$ cat config.mk
export PLATFORM = asap7
export DESIGN_NAME = sha256_kfetch
export DESIGN_NICKNAME = d
export VERILOG_FILES = /design/src/rtl/sha256_kfetch.sv
export SDC_FILE = /design/constraint.sdc
export NUM_CORES = 1
export LEC_CHECK = 0
export ABC_AREA = 1
export BUFFER_PORTS_ARGS = -buffer_cell BUFx2_ASAP7_75t_R
export CORE_ASPECT_RATIO = 1.1
export CORE_MARGIN = 2.5
export CORE_UTILIZATION = 57
export CORNER = WC
export CTS_BUF_LIST = BUFx16f_ASAP7_75t_R
export CTS_CLUSTER_DIAMETER = 8
export DETAILED_ROUTE_END_ITERATION = 10
export PLACE_DENSITY = 0.92
export SLEW_MARGIN = 20
export SYNTH_ARGS = -nofsm -noshare
export SYNTH_HDL_FRONTEND = slang
export SYNTH_SLANG_ARGS = --single-unit
$ cat constraint.sdc
# times in ps, capacitances in fF
create_clock -name clk -period 410 [get_ports clk]
set_input_delay 41 -clock clk [delete_from_list [all_inputs] [get_ports clk]]
set_output_delay 41 -clock clk [all_outputs]
set_load 2 [all_outputs]
$ cat src/rtl/sha256_kfetch.sv
// sha256_kfetch - K-constant fetch sequencer for the SHA-256 round engine.
//
// For each 64-word pass this block issues chip-select/address to the K ROM
// macro, absorbs the macro's one-cycle read latency and hands K[t] to the
// round engine over a valid/ready stream through a small skid FIFO.
// A ROM read is only issued when a FIFO slot is guaranteed for it, so the
// FIFO can never overflow.
//
// Ports:
//   clk        system clock (also clocks the ROM macro)
//   rst_n      synchronous active-low reset
//   start      one-cycle pulse, begins a pass when idle (ignored while busy)
//   abort      one-cycle pulse, cancels the pass and flushes everything
//   busy       high from accepted start until done or abort
//   done       one-cycle pulse in the cycle word 63 is popped
//   rom_cs     ROM chip select (combinational from state and credit)
//   rom_addr   ROM address (the issue counter)
//   rom_dout   ROM read data, valid one cycle after the issue
//   k_valid    FIFO head valid
//   k_ready    round engine accepts the head
//   k_data     K word at the head
//   k_idx      round index t of the head word
//   k_last     head is word 63
//   stall_cnt  (only with SHA256_KFETCH_PERF_EN) saturating count of cycles
//              the consumer was ready while busy but nothing was valid
//
// Optional feature macro: SHA256_KFETCH_PERF_EN

module sha256_kfetch #(
    parameter int FIFO_DEPTH = 2,
    parameter int NUM_WORDS  = 64
) (
    input  logic        clk,
    input  logic        rst_n,
    input  logic        start,
    input  logic        abort,
    output logic        busy,
    output logic        done,
    output logic        rom_cs,
    output logic [5:0]  rom_addr,
    input  logic [31:0] rom_dout,
    output logic        k_valid,
    input  logic        k_ready,
    output logic [31:0] k_data,
    output logic [5:0]  k_idx,
    output logic        k_last
`ifdef SHA256_KFETCH_PERF_EN
    ,
    output logic [7:0]  stall_cnt
`endif
);

    localparam int PTR_W = $clog2(FIFO_DEPTH);
    localparam int CNT_W = PTR_W + 1;
    localparam logic [5:0] LAST_IDX = 6'(NUM_WORDS - 1);

    typedef enum logic [1:0] {S_IDLE, S_FETCH, S_DRAIN} state_t;

    typedef struct packed {
        logic [31:0] data;
        logic [5:0]  idx;
        logic        last;
    } entry_t;

    state_t             state_q, state_d;
    logic [5:0]         issue_cnt_q, issue_cnt_d;
    logic               inflight_q, inflight_d;
    logic [5:0]         inflight_idx_q, inflight_idx_d;
    logic [PTR_W-1:0]   rd_ptr_q, rd_ptr_d;
    logic [PTR_W-1:0]   wr_ptr_q, wr_ptr_d;
    logic [CNT_W-1:0]   count_q, count_d;
    entry_t             mem_q [FIFO_DEPTH];
    entry_t             mem_d [FIFO_DEPTH];

    entry_t             head;
    logic               pop;
    logic               push;
    logic [CNT_W:0]     occupancy;

    assign head     = mem_q[rd_ptr_q];
    assign k_valid  = (count_q != '0);
    assign k_data   = head.data;
    assign k_idx    = head.idx;
    assign k_last   = head.last;
    assign pop      = k_valid & k_ready;
    assign push     = inflight_q;
    assign busy     = (state_q != S_IDLE);
    assign rom_addr = issue_cnt_q;

    // Slots already claimed after this cycle's pop: buffered words plus the
    // word still inside the ROM. Issuing only below FIFO_DEPTH means every
    // read has a slot waiting when its data lands.
    assign occupancy = {1'b0, count_q} + (CNT_W+1)'(inflight_q) - (CNT_W+1)'(pop);
    assign rom_cs    = (state_q == S_FETCH) && (occupancy < (CNT_W+1)'(FIFO_DEPTH));

    // Abort has priority, so the final pop during an abort is not reported.
    assign done = (state_q == S_DRAIN) && pop && head.last && !abort;

    always_comb begin
        // NOTE: every signal gets a default here so no path leaves one
        // unassigned, which would otherwise infer a latch.
        state_d        = state_q;
        issue_cnt_d    = issue_cnt_q;
        inflight_d     = inflight_q;
        inflight_idx_d = inflight_idx_q;
        rd_ptr_d       = rd_ptr_q;
        wr_ptr_d       = wr_ptr_q;
        count_d        = count_q;
        mem_d          = mem_q;

        if (abort) begin
            // Flush: the word still in the ROM is dropped by clearing inflight.
            state_d    = S_IDLE;
            inflight_d = 1'b0;
            rd_ptr_d   = '0;
            wr_ptr_d   = '0;
            count_d    = '0;
        end else begin
            inflight_d = rom_cs;
            if (rom_cs) begin
                inflight_idx_d = issue_cnt_q;
                issue_cnt_d    = issue_cnt_q + 6'd1;
            end

            if (push) begin
                mem_d[wr_ptr_q] = '{data: rom_dout,
                                    idx:  inflight_idx_q,
                                    last: (inflight_idx_q == LAST_IDX)};
                wr_ptr_d = wr_ptr_q + PTR_W'(1);
            end
            if (pop) begin
                rd_ptr_d = rd_ptr_q + PTR_W'(1);
            end
            count_d = count_q + CNT_W'(push) - CNT_W'(pop);

            unique case (state_q)
                S_IDLE: begin
                    if (start) begin
                        state_d     = S_FETCH;
                        issue_cnt_d = '0;
                    end
                end
                S_FETCH: begin
                    if (rom_cs && (issue_cnt_q == LAST_IDX)) begin
                        state_d = S_DRAIN;
                    end
                end
                S_DRAIN: begin
                    if (done) begin
                        state_d = S_IDLE;
                    end
                end
                default: state_d = S_IDLE;
            endcase
        end
    end

    // NOTE: non-blocking assignments for all state so every flop samples the
    // values from before this edge, independent of statement order.
    always_ff @(posedge clk) begin
        if (!rst_n) begin
            state_q        <= S_IDLE;
            issue_cnt_q    <= '0;
            inflight_q     <= 1'b0;
            inflight_idx_q <= '0;
            rd_ptr_q       <= '0;
            wr_ptr_q       <= '0;
            count_q        <= '0;
            // NOTE: the FIFO storage is reset as well because the head word is
            // driven straight onto k_data/k_idx/k_last, which must read 0 after
            // reset; at this depth the cost is a handful of flops.
            for (int i = 0; i < FIFO_DEPTH; i++) begin
                mem_q[i] <= '0;
            end
        end else begin
            state_q        <= state_d;
            issue_cnt_q    <= issue_cnt_d;
            inflight_q     <= inflight_d;
            inflight_idx_q <= inflight_idx_d;
            rd_ptr_q       <= rd_ptr_d;
            wr_ptr_q       <= wr_ptr_d;
            count_q        <= count_d;
            mem_q          <= mem_d;
        end
    end

`ifdef SHA256_KFETCH_PERF_EN
    logic [7:0] stall_cnt_q, stall_cnt_d;

    always_comb begin
        stall_cnt_d = stall_cnt_q;
        if ((state_q == S_IDLE) && start && !abort) begin
            stall_cnt_d = '0;
        end else if (busy && !k_valid && k_ready && (stall_cnt_q != 8'hff)) begin
            stall_cnt_d = stall_cnt_q + 8'd1;
        end
    end

    always_ff @(posedge clk) begin
        if (!rst_n) begin
            stall_cnt_q <= '0;
        end else begin
            stall_cnt_q <= stall_cnt_d;
        end
    end

    assign stall_cnt = stall_cnt_q;
`endif

endmodule

==> summary.md, run 1 <==
| Metric | Value |
|---|---|
| Final hold vios | `0` |
| Synth area leader | `DFFHQNx1` |
| Worst r2r src | `count_q[0]` |
| Initial core utilization | `0.5947` |
| Worst path cell trace | `NAND2x1 -> AND2x2 -> AND4x1 -> AND2x2 -> BUFx6f` |
| DPL Wire Length | `999 um` |
| Vias in the first global route | `4,363` |
| Clock share of power | `0.445` |
| Sequential share of the synthesized area | `0.4122` |
| Layout cell share with drive strength beyond 1 | `0.4321` |
| Peak supply drop | `3.926 mV` |
| Netlist cell types | `31` |
| Pwr dens | `5907 mW/mm2` |
| Slew HR | `0.5115` |
| 1st-iter DRT viols | `83` |
| Global-route wire length before repair | `~2.1 mm` |
| Full die area | `255.2 um2` |
| FF+latch count, synth | `97` |
| CP Launch Type | `flop` |
| Hold path start | `rom_dout[28]` |
| Max-cap violation count | `0` |
| Cell-internal power | `between 0.3 and 0.4 mW` |
| Core area | `115.4 um2` |
| Least-Margin Pin Slew | `between 150 and 200 ps` |
| Setup_tns | `0 ps` |
| Period minus WS final | `~400 ps` |
| Mapped Nets | `584` |
| Layout net count | `637` |
| Die Span Y | `~17 um` |
| Sw Ratio | `0.2143` |
| WL per Instance | `roughly 2 um` |
| Final Setup Violations | `0` |
| Largest net degree at the start of global routing | `49` |
| Area of the multi-input gates | `31.64 um2` |
| F_max | `2.476 GHz` |
| Reg area | `approximately 28 um2` |
| Kind of critical path | `flop to output port` |
| Die X-Extent | `between 15 and 20 um` |
| Crit Path Max Fanout | `4` |
| Later-pin clock latency in the skew report | `66 ps` |
| Clock buffer count from CTS | `9` |
| Most common cell in the netlist | `DFFHQNx1` |
| Post-DP Area | `73.59 um2` |
| RSZ-0062 raised after global routing | `yes` |
| Post-synthesis cell count | `between 500 and 600` |
| Final Util | `0.6710` |
| DR vias | `roughly 4.6k` |
| Yosys warning total | `1` |
| Fin area | `77.42 um2` |
| Slew Viols, Final | `0` |
| Final Cycle Share | `0.9851` |
| Syn Area/Cell | `0.1254 um2` |
| Worst path buffer plus inverter count | `1` |
| Wirelength, routed | `1.340 mm` |
| CP max stage delay | `110 ps` |
| Hold_ws | `13.40 ps` |
| Clock Pin Slew Worst Setup and Hold Paths | `17 ps` |
| # IOs | `86` |
| CTS tree | `built` |
| Ys async rst share | `0` |
| Row count | `a little over 40` |
| Slowest CP cell | `DFFHQNx1` |
| Grt ovf | `0` |
| Family with the most delay on the worst path | `simple AND/OR/NAND/NOR gates` |
| Crit end category | `output port` |
| Syn Std Cell Area | `68.61 um2` |
| DR pass1 iterations | `4` |
| Worst Path Required | `369 ps` |
| Post-synth top area share | `0.4122` |
| Worst hold path class | `input port to flop` |
| Root Driver | `BUFx16f` |
| Hold buffers post-CTS | `0` |
| Sequential fraction of design power | `0.497` |
| Area Overhead vs Synth | `12.84%` |
| RePlAce Congestion | `roughly 0.5` |
| Post-synth top cells | `97 x DFFHQNx1, 83 x OA21x2, 59 x INVx1, 55 x NOR2x1, 52 x AO21x1` |
| Setup crit start | `count_q[0]` |
| # diodes | `0` |
| Combinational Power Share | `0.058` |
| Max clock buf depth | `2` |
| CP arrival | `363 ps` |
| H-tree Lvls | `3` |
| Layout Cells excl Fill | `686` |
| Drt via density | `6.767` |
| Fill cell count | `541` |
| Top post-synthesis cells by area | `DFFHQNx1 41%, OA21x2 12%, NOR2x1 7.0%` |
| DRC | `0` |
| Remaining antenna violation count | `0` |
| Most used flip-flop cell after synthesis | `DFFHQNx1` |
| Psw | `between 0.09 and 0.1 mW` |
| Status | `completed` |
| Worst Clk Skew | `4.882 ps` |
| PortBufs | `85` |
| Clk sinks | `slightly below 100` |
| Global Route Usage Sum | `0.06311` |
| Most common cell on crit path | `AND2x2` |
| Pleak | `1144 nW` |
| Cells after DPL | `about 670` |
## power by group through the flow
stage	combinational, mW	sequential, mW	clock (mW)
final	0.0266	0.227	0.204
after detailed placement	0.0261	0.233	0
after floorplan	0.0178	0.233	0
after CTS	0.0262	0.227	0.204
after global routing	0.0280	0.227	0.212
after global placement	0.0257	0.233	0
## logic make-up (layout without fill, tap and decap cells)
| family | Yosys count | count (layout) | synth area share |
|---|---|---|---|
| flip-flops | 97 | 97 | 0.4122 |
| AND/OR/NAND/NOR | 119 | 120 | 0.1657 |
| AO/OA/AOI/OAI | 193 | 193 | 0.2909 |
| XOR/XNOR | 1 | 1 | 0.002337 |
| buffers and inverters | 137 | 193 | 0.1288 |
## state kept, by name, summed over array words and instances, names as in the netlist
signal          flops
mem_q              78
inflight_idx_q      6
wr_ptr_q            1
count_q             2
state_q             2
inflight_q          1
rom_addr            6
rd_ptr_q            1
## per-stage QoR
step / setup slack (ps) / total power, mW
detailed placement: 14.27 / 0.2592
CTS: 5.607 / 0.4575
finish: 6.092 / 0.4573
floorplan: 30.41 / 0.2507
global placement: 23.00 / 0.2588
global route: -3.273 / 0.4670
## worst paths after layout
check | endpoint | slack (ps) | cells after the start
setup reg to reg | rom_addr[0] | 20 | 7
setup / recovery | done | 6 | 5
hold / removal | mem_q[74] | 13 | 2
hold reg to reg | mem_q[43] | 80 | 1
## cells in the final DEF, fill, tap and decap left out, types with 10 or more instances in the layout
| cell type | n |
|---|---|
| AO21x1 | 52 |
| AOI21x1 | 19 |
| BUFx2 | 97 |
| DFFHQNx1 | 96 |
| INVx1 | 60 |
| INVx2 | 10 |
| NAND2x1 | 47 |
| NOR2x1 | 54 |
| OA211x2 | 33 |
| OA21x2 | 83 |
## cell type report
cell class / count / share of cell area
multi-input cells: 314 / 0.4087
clock inverters: 6 / 0.004520
flip-flops and latches: 97 / 0.3657
clock buffers: 9 / 0.03729
inverters: 68 / 0.04087
well taps: 82 / 0.03089
repair buffers: 110 / 0.1121
## layer usage
metal  part of all wire  vias to the layer above  routed length (um)  global-route usage
M1                    -                     1855                   -                   -
M2                 0.38                     2501                 503              0.1330
M3                 0.47                      225                 624              0.1188
M4                0.087                       61                 116             0.02433
M5                0.072                        0                  96             0.03350
M6                    0                        0                   0                   0
M7                    0                        -                   0                   0
## what timing repair did
| item | CTS | global route |
|---|---|---|
| setup buffers | 1 | 4 |
| endpoints found under the setup margin | 34 | 4 |
| resized for setup | 0 | 3 |
| gates cloned | 0 | 1 |
| pin swaps | 0 | 3 |
(Power assumes the default switching activity.)
==> run 2: changes to the inputs <==
--- a/config.mk
+++ b/config.mk
@@ -5,16 +5,16 @@
 export SDC_FILE = /design/constraint.sdc
 export NUM_CORES = 1
 export LEC_CHECK = 0
-export ABC_AREA = 1
+export ABC_AREA = 0
 export BUFFER_PORTS_ARGS = -buffer_cell BUFx2_ASAP7_75t_R
 export CORE_ASPECT_RATIO = 1.1
 export CORE_MARGIN = 2.5
-export CORE_UTILIZATION = 57
+export CORE_UTILIZATION = 58
 export CORNER = WC
 export CTS_BUF_LIST = BUFx16f_ASAP7_75t_R
 export CTS_CLUSTER_DIAMETER = 8
 export DETAILED_ROUTE_END_ITERATION = 10
-export PLACE_DENSITY = 0.92
+export PLACE_DENSITY = 0.93
 export SLEW_MARGIN = 20
 export SYNTH_ARGS = -nofsm -noshare
 export SYNTH_HDL_FRONTEND = slang
==> summary.md, run 2 <==
| Metric | Value |
|---|---|
| Core area | `126.6 um2` |
| Setup ws final | `13.59 ps` |
| DRC | `0` |
| F_max | `2.523 GHz` |
| DR pass1 iterations | `4` |
| Clock buffer count from CTS | `9` |
| Total stage count of the critical path | `5` |
| Worst hold path class | `input port to flop` |
| Global Route Usage Sum | `0.05820` |
| 1st-iter DRT viols | `93` |
| Peak supply drop | `4.748 mV` |
| Vias in the first global route | `4,277` |
| Max-cap violation count | `0` |
| Row count | `43` |
| # IOs | `86` |
| Post-synth top area share | `0.3693` |
| Final Cycle Share | `0.9669` |
| Remaining antenna violation count | `0` |
| Commonest non-fill, non-tap cell in the layout | `NAND2x1` |
| CP arrival | `355 ps` |
| Worst r2r dst | `rom_addr[4]` |
| Global-route wire length before repair | `between 2 and 2.5 mm` |
| PortBufs | `85` |
| Slew HR | `0.4941` |
| Ys async rst share | `0` |
| Grt ovf | `0` |
| CTS tree | `built` |
| Post-DP Area | `a little over 70 um2` |
| Syn Area/Cell | `0.1300 um2` |
| Most common cell in the netlist | `NAND2x1` |
| Syn Std Cell Area | `76.59 um2` |
| Routed length on M2 | `459 um` |
| DPL Wire Length | `946 um` |
| Root Driver | `BUFx16f` |
| Dpl ws | `54.83 ps` |
| Initial core utilization | `0.6048` |
| # diodes | `0` |
| Die Span Y | `17.05 um` |
| Worst Path Required | `369 ps` |
| Layout net count | `612` |
| Biggest register | `mem_q` |
| DR vias | `4,553` |
| Post-synthesis cell count | `589` |
| Crit Path Max Fanout | `4` |
| Die X-Extent | `15.96 um` |
| WL M4 | `roughly 160 um` |
| RePlAce Congestion | `0.5137` |
| Crit end category | `output port` |
| Critical path endpoint | `done` |
| Top post-synthesis cells by area | `DFFHQNx1 37%, NAND2x1 14%, OA211x2 13%` |
| Worst path cell trace | `BUFx3 -> NAND2x2 -> AND3x1 -> AND4x1 -> BUFx2` |
| FF+latch count, synth | `97` |
| CP Launch Type | `flop` |
| Sequential share of the synthesized area | `0.3693` |
| Routed wl M3 | `595 um` |
| H-tree Lvls | `3` |
| Worst Reg-to-Reg Cells | `4` |
| Worst r2r src | `count_q[1]` |
| Final hold vios | `0` |
| Least-Margin Pin Slew | `161.9 ps` |
| Mapped Nets | `626` |
| Area of the multi-input gates | `31.48 um2` |
| Drt via density | `6.836` |
| Clock Pin Slew Worst Setup and Hold Paths | `17 ps` |
| Most used flip-flop cell after synthesis | `DFFHQNx1` |
| Pwr dens | `roughly 6200 mW/mm2` |
| Most frequent cells in the layout | `118 x NAND2x1, 96 x DFFHQNx1, 93 x BUFx2` |
| Worst path buffer plus inverter count | `2` |
| Slowest CP cell | `DFFHQNx1` |
| Setup crit start | `count_q[0]` |
| Max clock buf depth | `2` |
| R2R Setup Slk | `roughly 44 ps` |
| Area Overhead vs Synth | `-0.3621%` |
| Netlist cell types | `29` |
| Wirelength, routed | `roughly 1.3 mm` |
| Final Setup Violations | `0` |
| Largest register FFs | `78` |
| Post-synth top cells | `119 x NAND2x1, 97 x DFFHQNx1, 84 x OA211x2, 61 x BUFx2, 58 x INVx1` |
| Slew Viols, Final | `0` |
| Period minus WS final | `between 300 and 400 ps` |
| CP max stage delay | `87 ps` |
| Later-pin clock latency in the skew report | `68 ps` |
| Full die area | `272.1 um2` |
| Fill cell count | `612` |
| Fin area | `76.31 um2` |
| Layout cell share with drive strength beyond 1 | `0.4586` |
| Status | `completed` |
| Clk sinks | `97` |
| Worst Clk Skew | `between 5 and 6 ps` |
| Family with the most delay on the worst path | `simple AND/OR/NAND/NOR gates` |
| Pleak | `1158 nW` |
| WL per Instance | `1.949 um` |
| Kind of critical path | `flop to output port` |
| Largest net degree at the start of global routing | `45` |
| Reg area | `28.31 um2` |
| Synth area leader | `DFFHQNx1` |
| Yosys warning total | `1` |
run 2: cell count changes in the layout (fill, tap and decap cells not counted), moves of 4 or more:
cell     previous run  this run
NAND2x1            47       118
OA211x2            33        84
BUFx2              97        93
AND3x1              3        12
NOR2x1             54         3
AO21x1             52         3
OR3x1               1        11
INVx2              10         2
BUFx6f              8         4
AOI21x1            19         4
OA21x2             83        46
run 2: routing by layer:
metal,up-vias,track usage,part of all wire
M3,232,0.1084,0.46
M4,62,0.02873,0.12
M2,2423,0.1202,0.35
M5,0,0.02828,0.066
M6,0,0,0
M1,1836,-,-
M7,-,0,0
run 2: per-stage QoR:
step	hold slack (ps)	utilization	instances	setup TNS, ps	total power [mW]
after global placement	98.18	0.5694	643	0	0.2573
after CTS	25.30	0.5990	660	0	0.4719
final	22.61	0.6026	666	0	0.4696
after detailed placement	98.45	0.5694	643	0	0.2577
after floorplan	67.89	-	589	0	0.2537
after global routing	22.97	0.6026	666	-0.5627	0.4800
run 2: kinds of logic after synthesis:
| logic type | synth area share |
|---|---|
| AO/OA/AOI/OAI | 0.2222 |
| buffers and inverters | 0.2206 |
| AND/OR/NAND/NOR | 0.1858 |
| flip-flops | 0.3693 |
| XOR/XNOR | 0.002094 |
run 2: report_power, final:
part | total (mW) | switching (mW) | internal (mW)
sequential | 0.228 | 0.00178 | 0.226
combinational | 0.0241 | 0.0117 | 0.0116
clock | 0.218 | 0.0837 | 0.134
run 2: area by class of cell:
class / count / area share
Sequential cell: 97 / 0.3710
Tap cell: 86 / 0.03286
Multi-Input combinational cell: 307 / 0.4125
Timing Repair Buffer: 102 / 0.1034
Clock buffer: 10 / 0.04203
Inverter: 58 / 0.03324
Clock inverter: 6 / 0.004968
run 2: how the worst min path moves through the flow:
stage                       startpoint          to  depth (start not counted)
after floorplan                  abort    wr_ptr_q                          2
after global placement           rst_n  inflight_q                          2
after detailed placement         rst_n  inflight_q                          2
after CTS                 rom_dout[10]   mem_q[56]                          2
after global routing       rom_dout[7]   mem_q[14]                          2
final                            rst_n  inflight_q                          2
run 2: what timing repair did:
action,CTS,global route
gates resized for setup,2,1
hold buffers,0,0
pin swaps,0,0
endpoints found under the setup margin,34,2
cloned,0,0
setup buffers,1,6
==> run 3: changes to the inputs <==
--- a/config.mk
+++ b/config.mk
@@ -15,6 +15,7 @@
 export CTS_CLUSTER_DIAMETER = 8
 export DETAILED_ROUTE_END_ITERATION = 10
 export PLACE_DENSITY = 0.93
+export RECOVER_POWER = 25
 export SLEW_MARGIN = 20
 export SYNTH_ARGS = -nofsm -noshare
 export SYNTH_HDL_FRONTEND = slang
==> summary.md, run 3 (same netlist as run 2, synthesis figures left out) <==
| Metric | Value |
|---|---|
| Status | `completed` |
| Biggest register | `mem_q` |
| DR pass1 iterations | `4` |
| RePlAce Congestion | `0.5137` |
| Largest register FFs | `78` |
| DRC | `0` |
| Full die area | `272.1 um2` |
| Final Util | `0.6017` |
| Worst hold path class | `input port to flop` |
| CTS tree | `built` |
| Crit Path Max Fanout | `4` |
| Initial core utilization | `0.6048` |
| Hold buffers post-CTS | `0` |
| WL per Instance | `slightly below 2 um` |
| Global Route Usage Sum | `0.05820` |
| DR top layer | `M5` |
| Period minus WS final | `roughly 400 ps` |
| Kind of critical path | `flop to output port` |
| Design Power | `0.4693 mW` |
| Slew Viols, Final | `0` |
| Global-route wire length before repair | `about 2 mm` |
| Pwr dens | `a little over 6000 mW/mm2` |
| Core area | `126.6 um2` |
| Most frequent cells in the layout | `118 x NAND2x1, 96 x DFFHQNx1, 93 x BUFx2` |
| Remaining antenna violation count | `0` |
| Wirelength, routed | `1.300 mm` |
| Layout net count | `612` |
| Crit end category | `output port` |
| Slew HR | `0.3895` |
| Setup crit start | `count_q[0]` |
| Root Driver | `BUFx16f` |
| DR vias | `4,531` |
| Peak supply drop | `4.743 mV` |
| Hold path start | `rst_n` |
| Area of the multi-input gates | `31.42 um2` |
| Hold path depth | `2` |
| Layout cell share with drive strength beyond 1 | `0.4586` |
| Max clock buf depth | `2` |
| Largest net degree at the start of global routing | `45` |
| F_max | `2.523 GHz` |
| Max-cap violation count | `0` |
| Worst r2r src | `inflight_q` |
| Die Span Y | `17.05 um` |
| Least-Margin Pin Slew | `195.4 ps` |
| Grt ovf | `0` |
| # diodes | `0` |
| Reg area | `approximately 28 um2` |
| Die X-Extent | `15.96 um` |
| Worst Reg-to-Reg Cells | `4` |
| Worst r2r dst | `mem_q[25]` |
| DPL Wire Length | `roughly 950 um` |
| H-tree Lvls | `3` |
| # IOs | `86` |
| Later-pin clock latency in the skew report | `between 60 and 70 ps` |
| 1st-iter DRT viols | `86` |
| Worst Path Required | `369 ps` |
| CP Launch Type | `flop` |
| Commonest non-fill, non-tap cell in the layout | `NAND2x1` |
| Final Cycle Share | `0.9667` |
| Clk sinks | `slightly below 100` |
| Clock Pin Slew Worst Setup and Hold Paths | `17 ps` |
| Hold Path Sink | `inflight_q` |
| Clock buffer count from CTS | `9` |
| Pleak | `1153 nW` |
| Routed wl M3 | `around 600 um` |
| PortBufs | `85` |
| Routed length on M2 | `461 um` |
| Row count | `43` |
| Final Setup Violations | `0` |
| Drt via density | `a little under 7` |
| R2R Setup Slk | `around 26 ps` |
| WL M4 | `159 um` |
| CP arrival | `355 ps` |
| Vias in the first global route | `4,277` |
| Final hold vios | `0` |
| Area Overhead vs Synth | `-0.5143%` |
| Fill cell count | `613` |
| Worst Clk Skew | `6.101 ps` |
[run 3: changes by cell type in the layout (fill, tap and decap cells not counted)]
cell    before  now
BUFx3        2    3
AND2x2       3    4
BUFx6f       4    3
AND2x4       1    0
[run 3: power breakdown]
group | internal [mW] | switching [mW] | leakage, nW | total [mW]
clock | 0.134 | 0.0834 | 75.7 | 0.218
sequential | 0.226 | 0.00178 | 245 | 0.228
combinational | 0.0115 | 0.0116 | 832 | 0.0240
[run 3: cell type report]
type	instances	area share
clock buffers	10	0.04210
clock inverters	6	0.004975
well taps	86	0.03291
multi-input cells	307	0.4124
repair buffers	102	0.1028
flip-flops and latches	97	0.3716
inverters	58	0.03330
[run 3: how the worst max path moves through the flow]
stage,slack (ps),end,cells past startpoint
after global routing,-0.6,done,5
after detailed placement,55,rom_addr[4],4
after floorplan,63,mem_q[66],7
after CTS,2,done,5
after global placement,61,mem_q[61],4
final,14,done,5
[run 3: what timing repair did]
item / CTS / global route
resized for setup: 2 / 1
endpoints found under the hold margin: 0 / 0
endpoints found under the setup margin: 34 / 2
setup buffers: 1 / 6
[run 3: critical path, stage by stage, from the launching register on]
cell and delay (ps):
DFFHQNx1 87, BUFx3 45, NAND2x2 23, AND3x1 48, AND4x1 49, BUFx2 36
[run 3: metrics by stage]
| stage | cells | setup WS (ps) | hold WS, ps | area (um2) | TNS, ps |
|---|---|---|---|---|---|
| after floorplan | 589 | 63.28 | 67.89 | 76.59 | 0 |
| after global placement | 643 | 60.62 | 98.18 | 72.11 | 0 |
| after detailed placement | 643 | 54.83 | 98.45 | 72.11 | 0 |
| after CTS | 660 | 1.504 | 25.30 | 75.86 | 0 |
| after global routing | 666 | -0.5626 | 22.97 | 76.20 | -0.5626 |
| final | 666 | 13.65 | 23.32 | 76.20 | 0 |
[run 3: layer usage]
metal,global-route usage,vias to the layer above
M1,-,1836
M7,0,-
M5,0.02828,0
M6,0,0
M2,0.1202,2401
M4,0.02873,58
M3,0.1084,236
